===== src/rtl/alu_pkg.sv =====
// Shared encodings and constants for the ALU sequencing controller.
package alu_pkg;

    typedef enum logic [2:0] {
        OP_ADD = 3'b000,
        OP_ADC = 3'b001,
        OP_SUB = 3'b010,
        OP_SBB = 3'b011,
        OP_CMP = 3'b100,
        OP_INC = 3'b101,
        OP_DEC = 3'b110,
        OP_MUL = 3'b111
    } op_e;

    typedef enum logic [1:0] {
        S_IDLE   = 2'd0,
        S_EXEC   = 2'd1,
        S_MUL_IT = 2'd2,
        S_DONE   = 2'd3
    } state_e;

    localparam int unsigned MUL_ITERS = 8;
    localparam int unsigned MUL_CNT_W = $clog2(MUL_ITERS);

    // Ops built as A + ~B + 1 report the inverted adder carry as a borrow.
    function automatic logic is_borrow_op(input op_e op);
        return op inside {OP_SUB, OP_SBB, OP_CMP, OP_DEC};
    endfunction

endpackage


===== src/rtl/mul_shift_reg.sv =====
// Shift-add multiply state: partial product P, multiplier Q, multiplicand M and
// the iteration counter. Drives its adder operands and exposes the next P/Q.
module mul_shift_reg
    import alu_pkg::*;
(
    input  logic       i_clk,
    input  logic       i_rst_n,
    input  logic       i_load,
    input  logic       i_step,
    input  logic [7:0] i_a,
    input  logic [7:0] i_b,
    input  logic [7:0] i_add_z,
    input  logic       i_add_cout,
    output logic [7:0] o_x,
    output logic [7:0] o_y,
    output logic [7:0] o_p_next,
    output logic [7:0] o_q_next,
    output logic       o_last
);

    logic [7:0]           r_p;
    logic [7:0]           r_q;
    logic [7:0]           r_m;
    logic [MUL_CNT_W-1:0] r_cnt;

    logic [7:0] w_p_next;
    logic [7:0] w_q_next;

    // {carry, sum, Q} >> 1: the adder carry lands directly in P[7], so no
    // separate carry register survives past the shift.
    assign w_p_next = {i_add_cout, i_add_z[7:1]};
    assign w_q_next = {i_add_z[0], r_q[7:1]};

    always_ff @(posedge i_clk or negedge i_rst_n) begin
        if (!i_rst_n) begin
            r_p   <= 8'h00;
            r_q   <= 8'h00;
            r_m   <= 8'h00;
            r_cnt <= '0;
        end else if (i_load) begin
            r_p   <= 8'h00;
            r_q   <= i_b;
            r_m   <= i_a;
            r_cnt <= '0;
        end else if (i_step) begin
            r_p   <= w_p_next;
            r_q   <= w_q_next;
            r_cnt <= r_cnt + 1'b1;
        end
    end

    assign o_x      = r_p;
    assign o_y      = r_q[0] ? r_m : 8'h00;
    assign o_p_next = w_p_next;
    assign o_q_next = w_q_next;
    assign o_last   = (r_cnt == MUL_CNT_W'(MUL_ITERS - 1));

endmodule


===== src/rtl/alu_seq_ctrl.sv =====
// Sequencer for the shared 8-bit adder: single-cycle arithmetic ops, flag
// generation and an 8-iteration shift-add unsigned multiply.
module alu_seq_ctrl
    import alu_pkg::*;
#(
    parameter bit MUL_EN = 1'b1
) (
    input  logic        i_clk,
    input  logic        i_rst_n,
    input  logic        i_start,
    input  logic [2:0]  i_op,
    input  logic [7:0]  i_a,
    input  logic [7:0]  i_b,
    input  logic        i_cin,
    output logic        o_busy,
    output logic        o_done,
    output logic [15:0] o_result,
    output logic        o_flag_c,
    output logic        o_flag_ac,
    output logic        o_flag_z,
    output logic        o_flag_s,
    output logic [7:0]  o_add_x,
    output logic [7:0]  o_add_y,
    output logic        o_add_cin,
    output logic        o_add_xinv,
    output logic        o_add_yinv,
    input  logic [7:0]  i_add_z,
    input  logic        i_add_cout,
    input  logic        i_add_acout
);

    state_e      r_state;
    state_e      w_state_next;
    op_e         r_op;
    logic [7:0]  r_a;
    logic [7:0]  r_b;
    logic        r_cin;
    logic [15:0] r_result;
    logic        r_flag_c;
    logic        r_flag_ac;
    logic        r_flag_z;
    logic        r_flag_s;

    logic        w_accept;
    logic        w_is_mul;
    logic        w_mul_load;
    logic        w_mul_step;
    logic        w_mul_last;
    logic [7:0]  w_mul_x;
    logic [7:0]  w_mul_y;
    logic [7:0]  w_mul_p_next;
    logic [7:0]  w_mul_q_next;
    logic [15:0] w_mul_result;
    logic        w_borrow;

    assign w_accept     = (r_state == S_IDLE) && i_start;
    assign w_is_mul     = MUL_EN && (i_op == OP_MUL);
    assign w_mul_load   = w_accept && w_is_mul;
    assign w_mul_step   = (r_state == S_MUL_IT);
    assign w_mul_result = {w_mul_p_next, w_mul_q_next};
    assign w_borrow     = is_borrow_op(r_op);

    mul_shift_reg u_mul (
        .i_clk      (i_clk),
        .i_rst_n    (i_rst_n),
        .i_load     (w_mul_load),
        .i_step     (w_mul_step),
        .i_a        (i_a),
        .i_b        (i_b),
        .i_add_z    (i_add_z),
        .i_add_cout (i_add_cout),
        .o_x        (w_mul_x),
        .o_y        (w_mul_y),
        .o_p_next   (w_mul_p_next),
        .o_q_next   (w_mul_q_next),
        .o_last     (w_mul_last)
    );

    always_ff @(posedge i_clk or negedge i_rst_n) begin
        if (!i_rst_n) begin
            r_state <= S_IDLE;
        end else begin
            r_state <= w_state_next;
        end
    end

    always_comb begin
        w_state_next = r_state;
        case (r_state)
            S_IDLE: begin
                if (i_start) begin
                    w_state_next = w_is_mul ? S_MUL_IT : S_EXEC;
                end
            end
            S_EXEC: w_state_next = S_DONE;
            S_MUL_IT: begin
                if (w_mul_last) begin
                    w_state_next = S_DONE;
                end
            end
            S_DONE: w_state_next = S_IDLE;
            default: w_state_next = S_IDLE;
        endcase
    end

    // Adder operands are forced to zero outside EXEC/MUL_IT so it idles at a known value.
    always_comb begin
        o_add_x   = 8'h00;
        o_add_y   = 8'h00;
        o_add_cin = 1'b0;
        if (r_state == S_EXEC) begin
            case (r_op)
                OP_ADD: begin
                    o_add_x = r_a;
                    o_add_y = r_b;
                end
                OP_ADC: begin
                    o_add_x   = r_a;
                    o_add_y   = r_b;
                    o_add_cin = r_cin;
                end
                OP_SUB, OP_CMP: begin
                    o_add_x   = r_a;
                    o_add_y   = ~r_b;
                    o_add_cin = 1'b1;
                end
                OP_SBB: begin
                    o_add_x   = r_a;
                    o_add_y   = ~r_b;
                    o_add_cin = ~r_cin;
                end
                OP_INC: begin
                    o_add_x   = r_a;
                    o_add_cin = 1'b1;
                end
                OP_DEC: begin
                    o_add_x = r_a;
                    o_add_y = 8'hFF;
                end
                default: begin
                    o_add_x = 8'h00;
                end
            endcase
        end else if (r_state == S_MUL_IT) begin
            o_add_x = w_mul_x;
            o_add_y = w_mul_y;
        end
    end

    always_ff @(posedge i_clk or negedge i_rst_n) begin
        if (!i_rst_n) begin
            r_op      <= OP_ADD;
            r_a       <= 8'h00;
            r_b       <= 8'h00;
            r_cin     <= 1'b0;
            r_result  <= 16'h0000;
            r_flag_c  <= 1'b0;
            r_flag_ac <= 1'b0;
            r_flag_z  <= 1'b0;
            r_flag_s  <= 1'b0;
        end else begin
            if (w_accept) begin
                r_op  <= op_e'(i_op);
                r_a   <= i_a;
                r_b   <= i_b;
                r_cin <= i_cin;
            end
            if (r_state == S_EXEC) begin
                if (r_op == OP_MUL) begin
                    // Only reachable with MUL disabled: a no-op that clears everything.
                    r_result  <= 16'h0000;
                    r_flag_c  <= 1'b0;
                    r_flag_ac <= 1'b0;
                    r_flag_z  <= 1'b0;
                    r_flag_s  <= 1'b0;
                end else begin
                    r_flag_c  <= i_add_cout ^ w_borrow;
                    r_flag_ac <= i_add_acout ^ w_borrow;
                    r_flag_z  <= (i_add_z == 8'h00);
                    r_flag_s  <= i_add_z[7];
                    if (r_op != OP_CMP) begin
                        r_result <= {8'h00, i_add_z};
                    end
                end
            end
            if ((r_state == S_MUL_IT) && w_mul_last) begin
                r_result  <= w_mul_result;
                r_flag_c  <= (w_mul_p_next != 8'h00);
                r_flag_ac <= 1'b0;
                r_flag_z  <= (w_mul_result == 16'h0000);
                r_flag_s  <= w_mul_result[15];
            end
        end
    end

    assign o_busy     = (r_state != S_IDLE);
    assign o_done     = (r_state == S_DONE);
    assign o_result   = r_result;
    assign o_flag_c   = r_flag_c;
    assign o_flag_ac  = r_flag_ac;
    assign o_flag_z   = r_flag_z;
    assign o_flag_s   = r_flag_s;
    assign o_add_xinv = 1'b0;
    assign o_add_yinv = 1'b0;

endmodule


===== config.mk =====
export PLATFORM = ihp-sg13g2
export DESIGN_NAME = alu_seq_ctrl
export DESIGN_NICKNAME = d
export VERILOG_FILES = /design/src/rtl/alu_pkg.sv /design/src/rtl/mul_shift_reg.sv /design/src/rtl/alu_seq_ctrl.sv
export SDC_FILE = /design/constraint.sdc
export NUM_CORES = 1
export LEC_CHECK = 0
export BUFFER_PORTS_ARGS = -buffer_cell sg13g2_buf_1
export CAP_MARGIN = 10
export CORE_ASPECT_RATIO = 0.7
export CORE_MARGIN = 20
export CORE_UTILIZATION = 35
export CTS_CLUSTER_DIAMETER = 120
export DETAILED_ROUTE_END_ITERATION = 7
export GPL_TIMING_DRIVEN = 1
export PLACE_DENSITY = 0.6
export SYNTH_ARGS = -nofsm -noshare
export SYNTH_HDL_FRONTEND = slang
export SYNTH_SLANG_ARGS = --single-unit

===== constraint.sdc =====
create_clock -name i_clk -period 3.04 [get_ports i_clk]
set_clock_uncertainty 0.1 [all_clocks]
set_input_delay 0.608 -clock i_clk [delete_from_list [all_inputs] [get_ports i_clk]]
set_output_delay 0.608 -clock i_clk [all_outputs]
set_load 0.02 [all_outputs]

* Word-level counts from Yosys, hierarchy flattened
Cells that the tools add are included.
** Storage, ports and cells
- Bits of input ports :: 33
- Register bits after elaboration :: 69
- ROM bits :: 0
- Memories :: 0
- Word-level logic and storage cells :: 88
- Latch bits :: 0
- Output and inout port bits :: 41
- RAM bits :: 0
** Operators by class
- Mux-type cells :: 35
- Bitwise logic cells :: 4
- $add $sub $neg :: 1
- $mul :: 0
- Shift-type cells :: 0
- Eq/ne operators :: 15
- Order comparisons :: 0
- Reductions and logical operators :: 19
- Div/mod/pow operators :: 0
** Operators by type and width (count)
- 2-to-1 mux 8 bit :: 10
- 2-to-1 mux 16 bit :: 4
- case mux 8 bit (3 select lines) :: 1
- == test 3 bit (second input constant) :: 6
- logical NOT 16 bit :: 1
- 2-to-1 mux 1 bit :: 13
- logical NOT 8 bit :: 1
- inverter 8 bit :: 1
- case mux 2 bit (4 select lines) :: 1
- nonzero test 8 bit :: 1
- OR reduction 7 bit :: 1
- == test 3 x 2 -> 1 bit (second input constant) :: 2
- 2-to-1 mux 2 bit :: 3
- 2-to-1 mux 3 bit :: 2
- nonzero test 2 bit :: 3
- OR reduction 3 bit :: 2
- == test 2 bit (second input constant) :: 2
- != test 2 bit (second input constant) :: 2
- AND reduction 2 bit :: 2
- nonzero test 4 bit :: 1
- adder 3 x 1 -> 3 bit (second input constant) :: 1
- == test 3 x 1 -> 1 bit (second input constant) :: 1
- logical AND 1 bit :: 3
- logical NOT 3 bit :: 1
- other kinds (8) :: 9

* Longest topological paths before layout
Gate-level depths: netlist of run 1.
- Depth in word-level cells :: 6
- Depth in mapped cells :: 7
- Mapped depth without buffers :: 4

* Modules after synthesis
Synthesis of run 1 repeated with hierarchy kept, for this count alone.
** Unflattened totals
- Cell total of the unflattened synthesis :: 364
- Area total of the unflattened synthesis :: 6525.4 um^2
** By module, submodules not included
- alu_seq_ctrl :: area an instance 4085.0 um^2, instances 1, cells each 232, sequential area each 2057.5 um^2
- mul_shift_reg :: area an instance 2440.4 um^2, instances 1, cells each 132, sequential area each 1322.7 um^2

* Worst setup path after synthesis of run 1
OpenSTA, ideal clock, no wires.
- Path kind :: register to output
- From :: register r_state[1]
- To :: output port o_add_x[0]
- Arrival time :: 0.906 ns
- Cell stages (with the launch flop) :: 6
- Path slack :: 1.426 ns
- Required time :: 2.332 ns
- Path buffers :: 2
- Path through :: dfrbpq_1 nor2b_2 buf_1 buf_1 a22oi_1 inv_1
** On the way
- Word-level cells in the longest chain between the ends :: 3
- Elaborated cells between the ends (all ways) :: 4
- Those cells by class :: eq/ne (2); mux (2)
** RTL lines
- start: declaration :: RTL line alu_seq_ctrl.sv:32 : state_e r_state;
- start signal: assignment :: RTL line alu_seq_ctrl.sv:83 : r_state <= w_state_next;
- == test 2 bit :: RTL line alu_seq_ctrl.sv:144 : end else if (r_state == S_MUL_IT) begin
- 2-to-1 mux 8 bit :: RTL line alu_seq_ctrl.sv:144
- 2-to-1 mux 8 bit * :: RTL line alu_seq_ctrl.sv:111 : if (r_state == S_EXEC) begin
- end: declaration :: RTL line alu_seq_ctrl.sv:22 : output logic [7:0] o_add_x,
Every way passes the cells marked *; elsewhere a longest branch is shown, timed or not.

* Final worst setup path of run 1
- From :: register r_op[1]
- To :: output port o_add_x[7]
** On the way
- Word-level cells in the longest chain between the ends :: 4
- Elaborated cells between the ends (all ways) :: 10
- Those cells by class :: eq/ne (6); mux (2); reduce/logical (2)
** RTL lines
- start: declaration :: RTL line alu_seq_ctrl.sv:34 : op_e r_op;
- start signal: assignment :: RTL line alu_seq_ctrl.sv:163 : r_op <= op_e'(i_op);
- == test 3 x 2 -> 1 bit, or another cell as far along :: RTL line alu_seq_ctrl.sv:112 : case (r_op)
- OR reduction 7 bit (no line) *
- 2-to-1 mux 8 bit * :: RTL line alu_seq_ctrl.sv:112
- 2-to-1 mux 8 bit * :: RTL line alu_seq_ctrl.sv:111
Marked as above.

==> results of run 1 <==
-- worst reg2reg max path: cells and delay by family, from the launching register on --
kind	cells	stage delay, ps
buf+inv	2	460
simple gates	2	690
flops	1	240
compound gates	1	160
mux	1	200
-- final timing paths --
path                       cells past startpoint  slack (ps)         start      endpoint
max reg2reg                                    6        1070    r_state[1]   o_result[7]
min                                            2         200  o_result[10]  o_result[10]
min reg2reg                                    2         200  o_result[10]  o_result[10]
min in group asynchronous                      1         520       i_rst_n  u_mul.o_x[4]
max                                            7         940       r_op[1]    o_add_x[7]
max in group asynchronous                      4        1580       i_rst_n  o_result[15]
-- logic make-up (layout without fill, tap and decap cells) --
| family | count (synthesis) | count (layout) | share of synthesized area |
|---|---|---|---|
| and+or+nand+nor | 87 | 87 | 0.117 |
| DFF | 69 | 69 | 0.542 |
| buffers and inverters | 41 | 149 | 0.0477 |
| xor gates and xnor gates | 14 | 14 | 0.0326 |
| muxes | 60 | 60 | 0.174 |
| other | 1 | 2 | 0.00116 |
| AOI/OAI and AO/OA | 55 | 55 | 0.0848 |
-- metal layers --
metal / track usage / share of wire / up-vias
Metal1: - / - / 1377
Metal4: 0 / 0.0042 / 0
Metal3: 0.122 / 0.55 / 16
Metal5: 0 / 0 / -
Metal2: 0.121 / 0.45 / 1194
-- registers in the layout, indices dropped and copies added (netlist names) --
register / cells
o_flag_ac: 1
o_flag_c: 1
o_flag_s: 1
o_flag_z: 1
o_result: 16
r_a: 8
r_b: 8
r_cin: 1
r_op: 3
r_state: 2
u_mul.o_x: 8
u_mul.r_cnt: 3
u_mul.r_m: 8
u_mul.r_q: 8
-- cells in the mapped netlist (all sizes together) --
| library cell | n |
|---|---|
| a21oi | 18 |
| a22oi | 17 |
| and2 | 13 |
| and4 | 1 |
| buf | 23 |
| dfrbpq | 69 |
| inv | 18 |
| mux2 | 60 |
| nand2 | 37 |
| nand2b | 10 |
| nand3 | 5 |
| nand4 | 2 |
| nor2 | 6 |
| nor2b | 4 |
| nor3 | 4 |
| nor4 | 3 |
| o21ai | 20 |
| or2 | 2 |
| tielo | 1 |
| xnor2 | 1 |
| xor2 | 13 |
-- per-stage QoR --
stage / instance area (um2) / instances / utilization / hold slack [ps]
after detailed placement: 6790 / 408 / 0.403 / 189
after CTS: 7600 / 436 / 0.451 / 199
after floorplan: 6250 / 328 / - / 179
after global placement: 6790 / 408 / 0.403 / 185
after global routing: 7600 / 436 / 0.451 / 222
final: 7600 / 436 / 0.451 / 197
-- final cells by class --
cell class              instances  area, um2  share of cell area
flip-flops and latches         69       3380               0.445
multi-input cells             216       2550               0.336
clock buffers                  17        749              0.0985
repair buffers                103        748              0.0983
inverters                      18       98.0              0.0129
clock inverters                11       59.9             0.00787
tie cells                       2       14.5             0.00191
-- power groups by stage --
stage	combinational, mW	clock (mW)	sequential (mW)
4_1_cts	1.24	1.14	2.02
2_1_floorplan	0.901	0	2.01
5_1_grt	1.35	1.18	2.06
6_report	1.23	1.13	2.02
3_5_place_dp	1.23	0	2.03
3_3_place_gp	1.22	0	2.03
==> out/qor.yml, run 1 <==
finalCriticalPeriod_ps: 2100
die-area_mm2: 0.0303
die_height_um: 152
nNetsFinal: 460
hold_class: "flop to flop"
cts_made_buffers: 17
crit_buf_inv: 4
die_w_um: 200
drtIter0Drc: 115
vdd_ir_drop_max_uv: 11800
critPathMaxStageDelay_ps: 210
p_sw_mw: 1.17
crit_arrival_ps: 1390
final_cell_mix: "buf_1 (103), dfrbpq_1 (69), mux2_1 (60)"
fin_crit_sh: 0.691
tns_ps: 0
cts_setup_buffers: 0
crit_top_cell: "buf_1"
setup_viol: 0
grt_pass1_vias: 2975
wl_um: 13300
nWellTaps: 0
slowest_stage: "dfrbpq_1"
p_leak_nw: 628
wl_metal3_um: 7270
grt_util_all_layers: 0.0612
hold_buffers: 0
drc_errors: 0
gr-total-overflow: 0
power_density_mw_per_mm2: 576
dp_hpwl_um: 10600
slew_headroom: 0.817
slew_violations: 0
io_pins: 74
timing.fmax_mhz: 476
dp_slack_ps: 1070
cts_root_buffer: "buf_8"
drt-metal2-wl_um: 6000
dr.pass1.iters: 4
grt_max_degree: 17
swShare: 0.267
synth_area_leader_cell: "dfrbpq_1"
synthDominantCellAreaShare: 0.542
h-tree-depth: 4
worstPathCellList: "buf_1, nand3_1, and2_1, buf_1, a22oi_1, inv_1, buf_1"
rsz0062_at_grt: "false"
netlist_area_mm2: 0.00624
fin_ws_ps: 939
grt_pass1_wl_um: 20600
clock_path_buffers: 2
start_util: 0.370
sequentialPowerShare: 0.460
ys_seq_elements: 69
final_common_cell: "buf_1"
synthTopCellsByArea: "dfrbpq_1 (54%), mux2_1 (17%), nand2_1 (4.3%)"
finalWeightedCongestion: 0.505
hold_viol_final: 0
num_antenna_cells: 0
vias_per_cell: 5.93
worstPathRequired_ps: 2330
drv_fanout: 1
vias: 2587
crit_family: "buffers and inverters"
p_int_mw: 3.21
syn_to_final_growth_pct: 21.9
status: "complete, but fails checks"
start_kind: "flop"
drv_cap: 0
final.fill_count: 993
io_buffers: 71
synthCells: 327
violations: "fanout limit"
antenna_found_initial: 0
p_total_mw: 4.38
yosysSeqAreaShare: 0.542
yosys_warnings: 1
p_comb_frac: 0.281
worst_pin_slew_ps: 458
pwr-share-clk: 0.259
cts.sinks: 69
drive_gt1_frac: 0.0436
postSynthAreaPerCell_um2: 19.1
worstSkewPairLatency_ps: 300
coreArea_mm2: 0.0169
wl_metal4_um: 56
wire_per_inst_um: 30.6
clk_pin_slew_worst_paths_ps: 30
rows: 28
endpoint_kind: "output port"
synth_cell_types: 25
critical_path_class: "flop to output port"
postRouteAntennaNets: 0
cp_max_fo: 8
cts_resized: 0
cts_tree: "done"
(Power assumes the default switching activity.)
==> run 2, diff against run 1 <==
--- a/config.mk
+++ b/config.mk
@@ -5,6 +5,7 @@
 export SDC_FILE = /design/constraint.sdc
 export NUM_CORES = 1
 export LEC_CHECK = 0
+export ABC_AREA = 1
 export BUFFER_PORTS_ARGS = -buffer_cell sg13g2_buf_1
 export CAP_MARGIN = 10
 export CORE_ASPECT_RATIO = 0.7
@@ -13,7 +14,7 @@
 export CTS_CLUSTER_DIAMETER = 120
 export DETAILED_ROUTE_END_ITERATION = 7
 export GPL_TIMING_DRIVEN = 1
-export PLACE_DENSITY = 0.6
+export PLACE_DENSITY = 0.62
 export SYNTH_ARGS = -nofsm -noshare
 export SYNTH_HDL_FRONTEND = slang
 export SYNTH_SLANG_ARGS = --single-unit
==> constraint.sdc (replaced) <==
create_clock -name i_clk -period 1.7 [get_ports i_clk]
set_clock_uncertainty 0.1 [all_clocks]
set_input_delay 0.34 -clock i_clk [delete_from_list [all_inputs] [get_ports i_clk]]
set_output_delay 0.34 -clock i_clk [all_outputs]
set_load 0.02 [all_outputs]
==> run 2 against run 1 <==
  * Utilization is 1.4 points higher
  * Synthesized cell count is 31% higher
  * Sequential power is 74% higher
  * Highest routed layer unchanged
  * Setup slack worse by 840 ps
  * Clock-buffer cell count stayed put
  * The flow still finishes with violations (fanout limit)
  * Critical path depth stayed put
  * Clock power is 79% higher
  * Flip-flop and latch count stayed put
==> out/qor.yml, run 2 <==
status: "complete, but fails checks"
violations: "fanout limit"
io_buffers: 71  # unchanged
die_w_um: 200  # about the same
hold_viol_final: 0  # unchanged
timing.fmax_mhz: 626
gr-total-overflow: 0  # unchanged
dp_hpwl_um: 11100  # +5.1%
drc_errors: 0  # unchanged
postPlaceCellArea_mm2: 0.00696  # +2.4%
dr.pass1.iters: 4  # unchanged
cp_max_fo: 8  # unchanged
slowest_stage: "dfrbpq_2"
finalCriticalPeriod_ps: 1600
dp_slack_ps: 222  # -845 ps
p_leak_nw: 600  # -4.5%
slew_violations: 0  # unchanged
wire_per_inst_um: 24.5  # -20%
clock_path_buffers: 2  # unchanged
tns_ps: 0  # unchanged
h-tree-depth: 4  # unchanged
placed_cells: 533  # +31%
worstSkewPairLatency_ps: 290  # about the same
stdcell_area_mm2: 0.00785  # +3.2%
yosys_warnings: 1  # unchanged
synth_area_leader_cell: "dfrbpq_1"
grt_max_degree: 17  # unchanged
die-area_mm2: 0.0303  # about the same
multi_input_area_mm2: 0.00240  # -6.3%
cts_made_buffers: 17  # unchanged
grt_pass1_wl_um: 21400  # +4.0%
power_density_mw_per_mm2: 993  # +72%
yosysSeqAreaShare: 0.541  # -0.000685
synthTopCellsByArea: "dfrbpq_1 (54%), o21ai_1 (9.6%), nand2_1 (9.4%)"
vias_per_cell: 5.54  # -6.6%
io_pins: 74  # unchanged
critPathMaxStageDelay_ps: 210  # about the same
cts_tree: "done"
slew_headroom: 0.919  # +0.102
grt_pass1_vias: 3398  # +14%
min_path_cells: 3  # +1
start_util: 0.370  # +0.000430
cts_root_buffer: "buf_8"
coreArea_mm2: 0.0169  # unchanged
die_height_um: 152  # about the same
syn_to_final_growth_pct: 25.6
yosysMostFrequentCell: "nand2_1"
drv_fanout: 1  # unchanged
num_antenna_cells: 0  # unchanged
vdd_ir_drop_max_uv: 6470  # -45%
hold_class: "input pin to flop"
largest_reg_flops: 16  # unchanged
drv_cap: 0  # unchanged
rows: 28  # unchanged
final_common_cell: "buf_1"
synthCells: 429  # +31%
final.fill_count: 1066  # +7.4%
ys_seq_elements: 69  # unchanged
worstPathCellList: "inv_2, o21ai_1, nand2_2, o21ai_1, nand2_1, nand2_1, buf_1"
drtIter0Drc: 145  # +26%
finalWeightedCongestion: 0.520  # +3.0%
grt_util_all_layers: 0.0625  # +0.00124
nNetsFinal: 588  # +28%
netlist_area_mm2: 0.00625  # +0.12%
postSynthAreaPerCell_um2: 14.6  # -24%
antenna_found_initial: 0  # unchanged
yosys_most_used_dff: "dfrbpq_1"
endpoint_kind: "output port"
r2r_cells: 8  # +2
final_cell_count_no_fill: 564  # +29%
postRouteAntennaNets: 0  # unchanged
clk_pin_slew_worst_paths_ps: 30  # about the same
worstPathRequired_ps: 1260  # -1070 ps
synth_cell_types: 21  # -16%
regArea_mm2: 0.00339  # +0.16%
final_cell_mix: "buf_1 (109), nand2_1 (79), o21ai_1 (66), nor2_1 (66), dfrbpq_1 (66)"
worst_pin_slew_ps: 203  # -255 ps
drive_gt1_frac: 0.0922  # +0.0486
start_kind: "flop"
vias: 3125  # +21%
synthDominantCellAreaShare: 0.541  # -0.000685
cts.sinks: 69  # unchanged
nWellTaps: 0  # unchanged
rsz0062_at_grt: "true"
critical_path_class: "flop to output port"
crit_arrival_ps: 1160  # -230 ps
fin_crit_sh: 0.940
wl_um: 13800  # +3.8%
synthTopCellsByCount: "nand2_1 (81), dfrbpq_1 (69), nor2_1 (69)"
fin_ws_ps: 101  # -838 ps
setup_viol: 0  # unchanged
## run 2: cell count changes after synthesis, sizes merged, moves of 10 or more
cell,before,now
a21oi,18,29
mux2,60,2
xor2,13,0
nor2,6,71
nand2b,10,0
o21ai,20,66
a22oi,17,0
inv,18,55
and2,13,0
nand2,37,87
nand3,5,16
## run 2: what timing repair did
item,4_1_cts,5_1_grt
gates cloned,0,0
setup endpoints to repair,17,16
setup buffers,0,3
resized for setup,5,16
hold buffers,0,0
pin swaps,0,3
## run 2: kinds of logic after synthesis
| family | after synthesis | synth area share |
|---|---|---|
| XOR/XNOR | 2 | 0.00465 |
| AND/OR/NAND/NOR | 188 | 0.232 |
| AO/OA/AOI/OAI | 95 | 0.138 |
| buffers and inverters | 72 | 0.0773 |
| flip-flops | 69 | 0.541 |
| other | 1 | 0.00116 |
| multiplexers | 2 | 0.00581 |
## run 2: per-layer routing
layer   vias to the layer above  routed length [um]  track usage
Metal5                        -                   0            0
Metal4                        0                 126            0
Metal3                       23                7280        0.121
Metal2                     1420                6430        0.129
Metal1                     1682                   -            -
## run 2: power by group
group          total (mW)  switching (mW)  internal [mW]
sequential           3.51           0.269           3.24
clock                2.02           0.595           1.43
combinational        2.26            1.48          0.779
## run 2: worst paths after layout
kind / to / start / slack [ps]
setup / recovery: o_add_y[0] / r_op[2] / 100
hold / removal: r_cin / i_cin / 110
setup reg to reg: r_a[5] / r_state[1] / 290
hold reg to reg: o_result[14] / o_result[14] / 190
max in group asynchronous: o_result[10] / i_rst_n / 770
min in group asynchronous: u_mul.o_x[3] / i_rst_n / 230
## run 2: metrics by stage
stage	hold slack [ps]	total power, mW	util
after global routing	112	8.22	0.465
final	112	7.79	0.465
after floorplan	168	4.99	-
after detailed placement	182	5.71	0.413
after CTS	92.8	7.78	0.462
after global placement	179	5.68	0.412
## run 2: layout make-up
type | instances | area share
Sequential cell | 69 | 0.432
Multi-Input combinational cell | 287 | 0.305
Timing Repair Buffer | 123 | 0.118
Clock buffer | 17 | 0.0955
Inverter | 55 | 0.0398
Clock inverter | 11 | 0.00763
Tie cell | 2 | 0.00185
## run 2: critical path, delay by kind of cell, from the launching register on
kind | cells | cell delay (ps)
buf+inv | 2 | 160
simple gates | 3 | 250
flops | 1 | 210
compound gates | 2 | 240
==> run 3, diff against run 2 <==
--- a/config.mk
+++ b/config.mk
@@ -14,7 +14,7 @@
 export CTS_CLUSTER_DIAMETER = 120
 export DETAILED_ROUTE_END_ITERATION = 7
 export GPL_TIMING_DRIVEN = 1
-export PLACE_DENSITY = 0.62
+export PLACE_DENSITY = 0.6
 export SYNTH_ARGS = -nofsm -noshare
 export SYNTH_HDL_FRONTEND = slang
 export SYNTH_SLANG_ARGS = --single-unit
==> constraint.sdc (replaced) <==
create_clock -name i_clk -period 1.8 [get_ports i_clk]
set_clock_uncertainty 0.1 [all_clocks]
set_input_delay 0.36 -clock i_clk [delete_from_list [all_inputs] [get_ports i_clk]]
set_output_delay 0.36 -clock i_clk [all_outputs]
set_load 0.02 [all_outputs]
==> run 3 against run 2 <==
  * The flow still finishes with violations (fanout limit)
  * Non-clock buffer count fell by 9
  * Sequential share of layout area increased by 0.48 points
  * Sequential power fell by 5.7%
  * Clock-buffer cell count did not move
  * Combinational power is 8% lower
  * Total power is 6.2% lower
  * Via count decreased by 4.2%
  * Utilization decreased by 0.58 points
  * Setup slack worse by 8.6 ps
  * Die area stayed put
  * Cell count down 1.6%
  * Clock power is 6% lower
==> out/qor.yml, run 3 (synthesis gave the netlist of run 2 again) <==
antenna_found_initial: 0  # unchanged
wire_per_inst_um: 24.4  # -0.36%
vias_per_cell: 5.39  # -2.6%
rows: 28  # unchanged
io_pins: 74  # unchanged
crit_family: "buffers and inverters"
dp_hpwl_um: 11100  # about the same
p_total_mw: 7.31  # -6.2%
slew_violations: 0  # unchanged
hold_slack_ps: 136  # +23.8 ps
finalCriticalPeriod_ps: 1710
cp_max_fo: 8  # unchanged
rsz0062_at_grt: "true"
dr.pass1.iters: 4  # unchanged
timing.fmax_mhz: 586
clock_path_buffers: 2  # unchanged
cts.sinks: 69  # unchanged
grt_pass1_vias: 3408  # +0.29%
cts_tree: "done"
hold_buffers: 0  # unchanged
crit_buf_inv: 3  # +1
dp_slack_ps: 244  # +21.5 ps
drc_errors: 0  # unchanged
finalWeightedCongestion: 0.516  # -0.83%
placed_cells: 527  # -1.1%
r2r_cells: 9  # +1
final_cell_mix: "buf_1 (107), nand2_1 (79), dfrbpq_1 (69)"
cts_setup_buffers: 0  # unchanged
h-tree-depth: 4  # unchanged
postRouteAntennaNets: 0  # unchanged
p_leak_nw: 606  # +1.1%
crit_top_cell: "buf_2"
drv_cap: 0  # unchanged
r2r_start: "r_state[1]"
final_cell_count_no_fill: 555  # -1.6%
io_buffers: 71  # unchanged
die-area_mm2: 0.0303  # unchanged
hold_viol_final: 0  # unchanged
vdd_ir_drop_max_uv: 10800  # +66%
nNetsFinal: 579  # -1.5%
cts_resized: 2  # -3
hold_class: "input pin to flop"
tns_ps: 0  # unchanged
drv_fanout: 1  # unchanged
gr-total-overflow: 0  # unchanged
grt_pass1_wl_um: 21300  # -0.64%
final_common_cell: "buf_1"
cp-startpoint: "r_state[1]"
drive_gt1_frac: 0.0721  # -0.0201
nWellTaps: 0  # unchanged
start_util: 0.370  # unchanged
slowest_stage: "dfrbpq_1"
endpoint_kind: "output port"
worst_pin_slew_ps: 236  # +32.9 ps
grt_max_degree: 17  # unchanged
worstPathRequired_ps: 1340  # +80 ps
largest_reg_flops: 16  # unchanged
critical_path_class: "flop to output port"
crit_arrival_ps: 1250  # +90 ps
status: "complete, but fails checks"
setup_viol: 0  # unchanged
rrSetupSlack_ps: 430  # +140 ps
cts_made_buffers: 17  # unchanged
fin_ws_ps: 92.7  # -8.60 ps
grt_util_all_layers: 0.0623  # -0.000128
drtIter0Drc: 127  # -12%
fin_crit_sh: 0.949
crit_cells: 5  # -2
die_w_um: 200  # unchanged
vias: 2994  # -4.2%
worstSkewPairLatency_ps: 300  # about the same
clk_pin_slew_worst_paths_ps: 30  # about the same
start_kind: "flop"
die_height_um: 152  # unchanged
slew_headroom: 0.906  # -0.0131
power_density_mw_per_mm2: 943  # -5.1%
worstPathCellList: "nand2_2, buf_2, buf_2, o21ai_1, buf_1"
coreArea_mm2: 0.0169  # unchanged
critPathMaxStageDelay_ps: 220  # about the same
wl_um: 13600  # -2.0%
cts_root_buffer: "buf_8"
num_antenna_cells: 0  # unchanged
violations: "fanout limit"
syn_to_final_growth_pct: 24.0
r2r-end: "o_result[13]"
crit_end: "o_add_x[1]"
==> run 3: cell types whose count changed in the layout (fill, tap and decap cells not counted), sizes merged <==
cell / delta
buf: -9
==> run 3: metrics by stage <==
step           utilization  area, um2
6_report             0.459       7750
2_1_floorplan            -       6250
3_3_place_gp         0.410       6910
5_1_grt              0.459       7750
4_1_cts              0.458       7730
3_5_place_dp         0.410       6910
==> run 3: cell type report <==
cell class | instances | area (um2)
sequential | 69 | 3380
multi-input combinational | 287 | 2400
clock inverter | 11 | 59.9
clock buffer | 17 | 749
inverter | 55 | 308
tie | 2 | 14.5
fill | 1062 | 9120
timing repair buffer | 114 | 840
==> run 3: where the power goes <==
part / switching, mW / internal, mW
combinational: 1.38 / 0.710
clock: 0.555 / 1.35
sequential: 0.261 / 3.05
total: 2.20 / 5.11
==> run 3: worst min path at each step <==
| stage | from | end | slack, ps | cells after the start |
|---|---|---|---|---|
| 2_1_floorplan | u_mul.r_m[0] | u_mul.r_m[0] | 170 | 2 |
| 3_3_place_gp | o_flag_ac | o_flag_ac | 180 | 2 |
| 3_5_place_dp | o_flag_ac | o_flag_ac | 180 | 2 |
| 4_1_cts | i_add_z[6] | u_mul.o_x[5] | 120 | 3 |
| 5_1_grt | i_add_z[6] | u_mul.o_x[5] | 110 | 3 |
| 6_report | i_cin | r_cin | 140 | 3 |
==> run 3: worst min-delay path, stage by stage <==
cell,delay (ps)
buf_1,50
nand2_1,40
o21ai_1,40
==> run 3: layer usage <==
metal / wire (um) / GRT usage / vias up
Metal3: 7250 / 0.125 / 10
Metal2: 6270 / 0.124 / 1325
Metal5: 0 / 0 / -
Metal4: 45 / 0.000144 / 0
Metal1: - / - / 1659
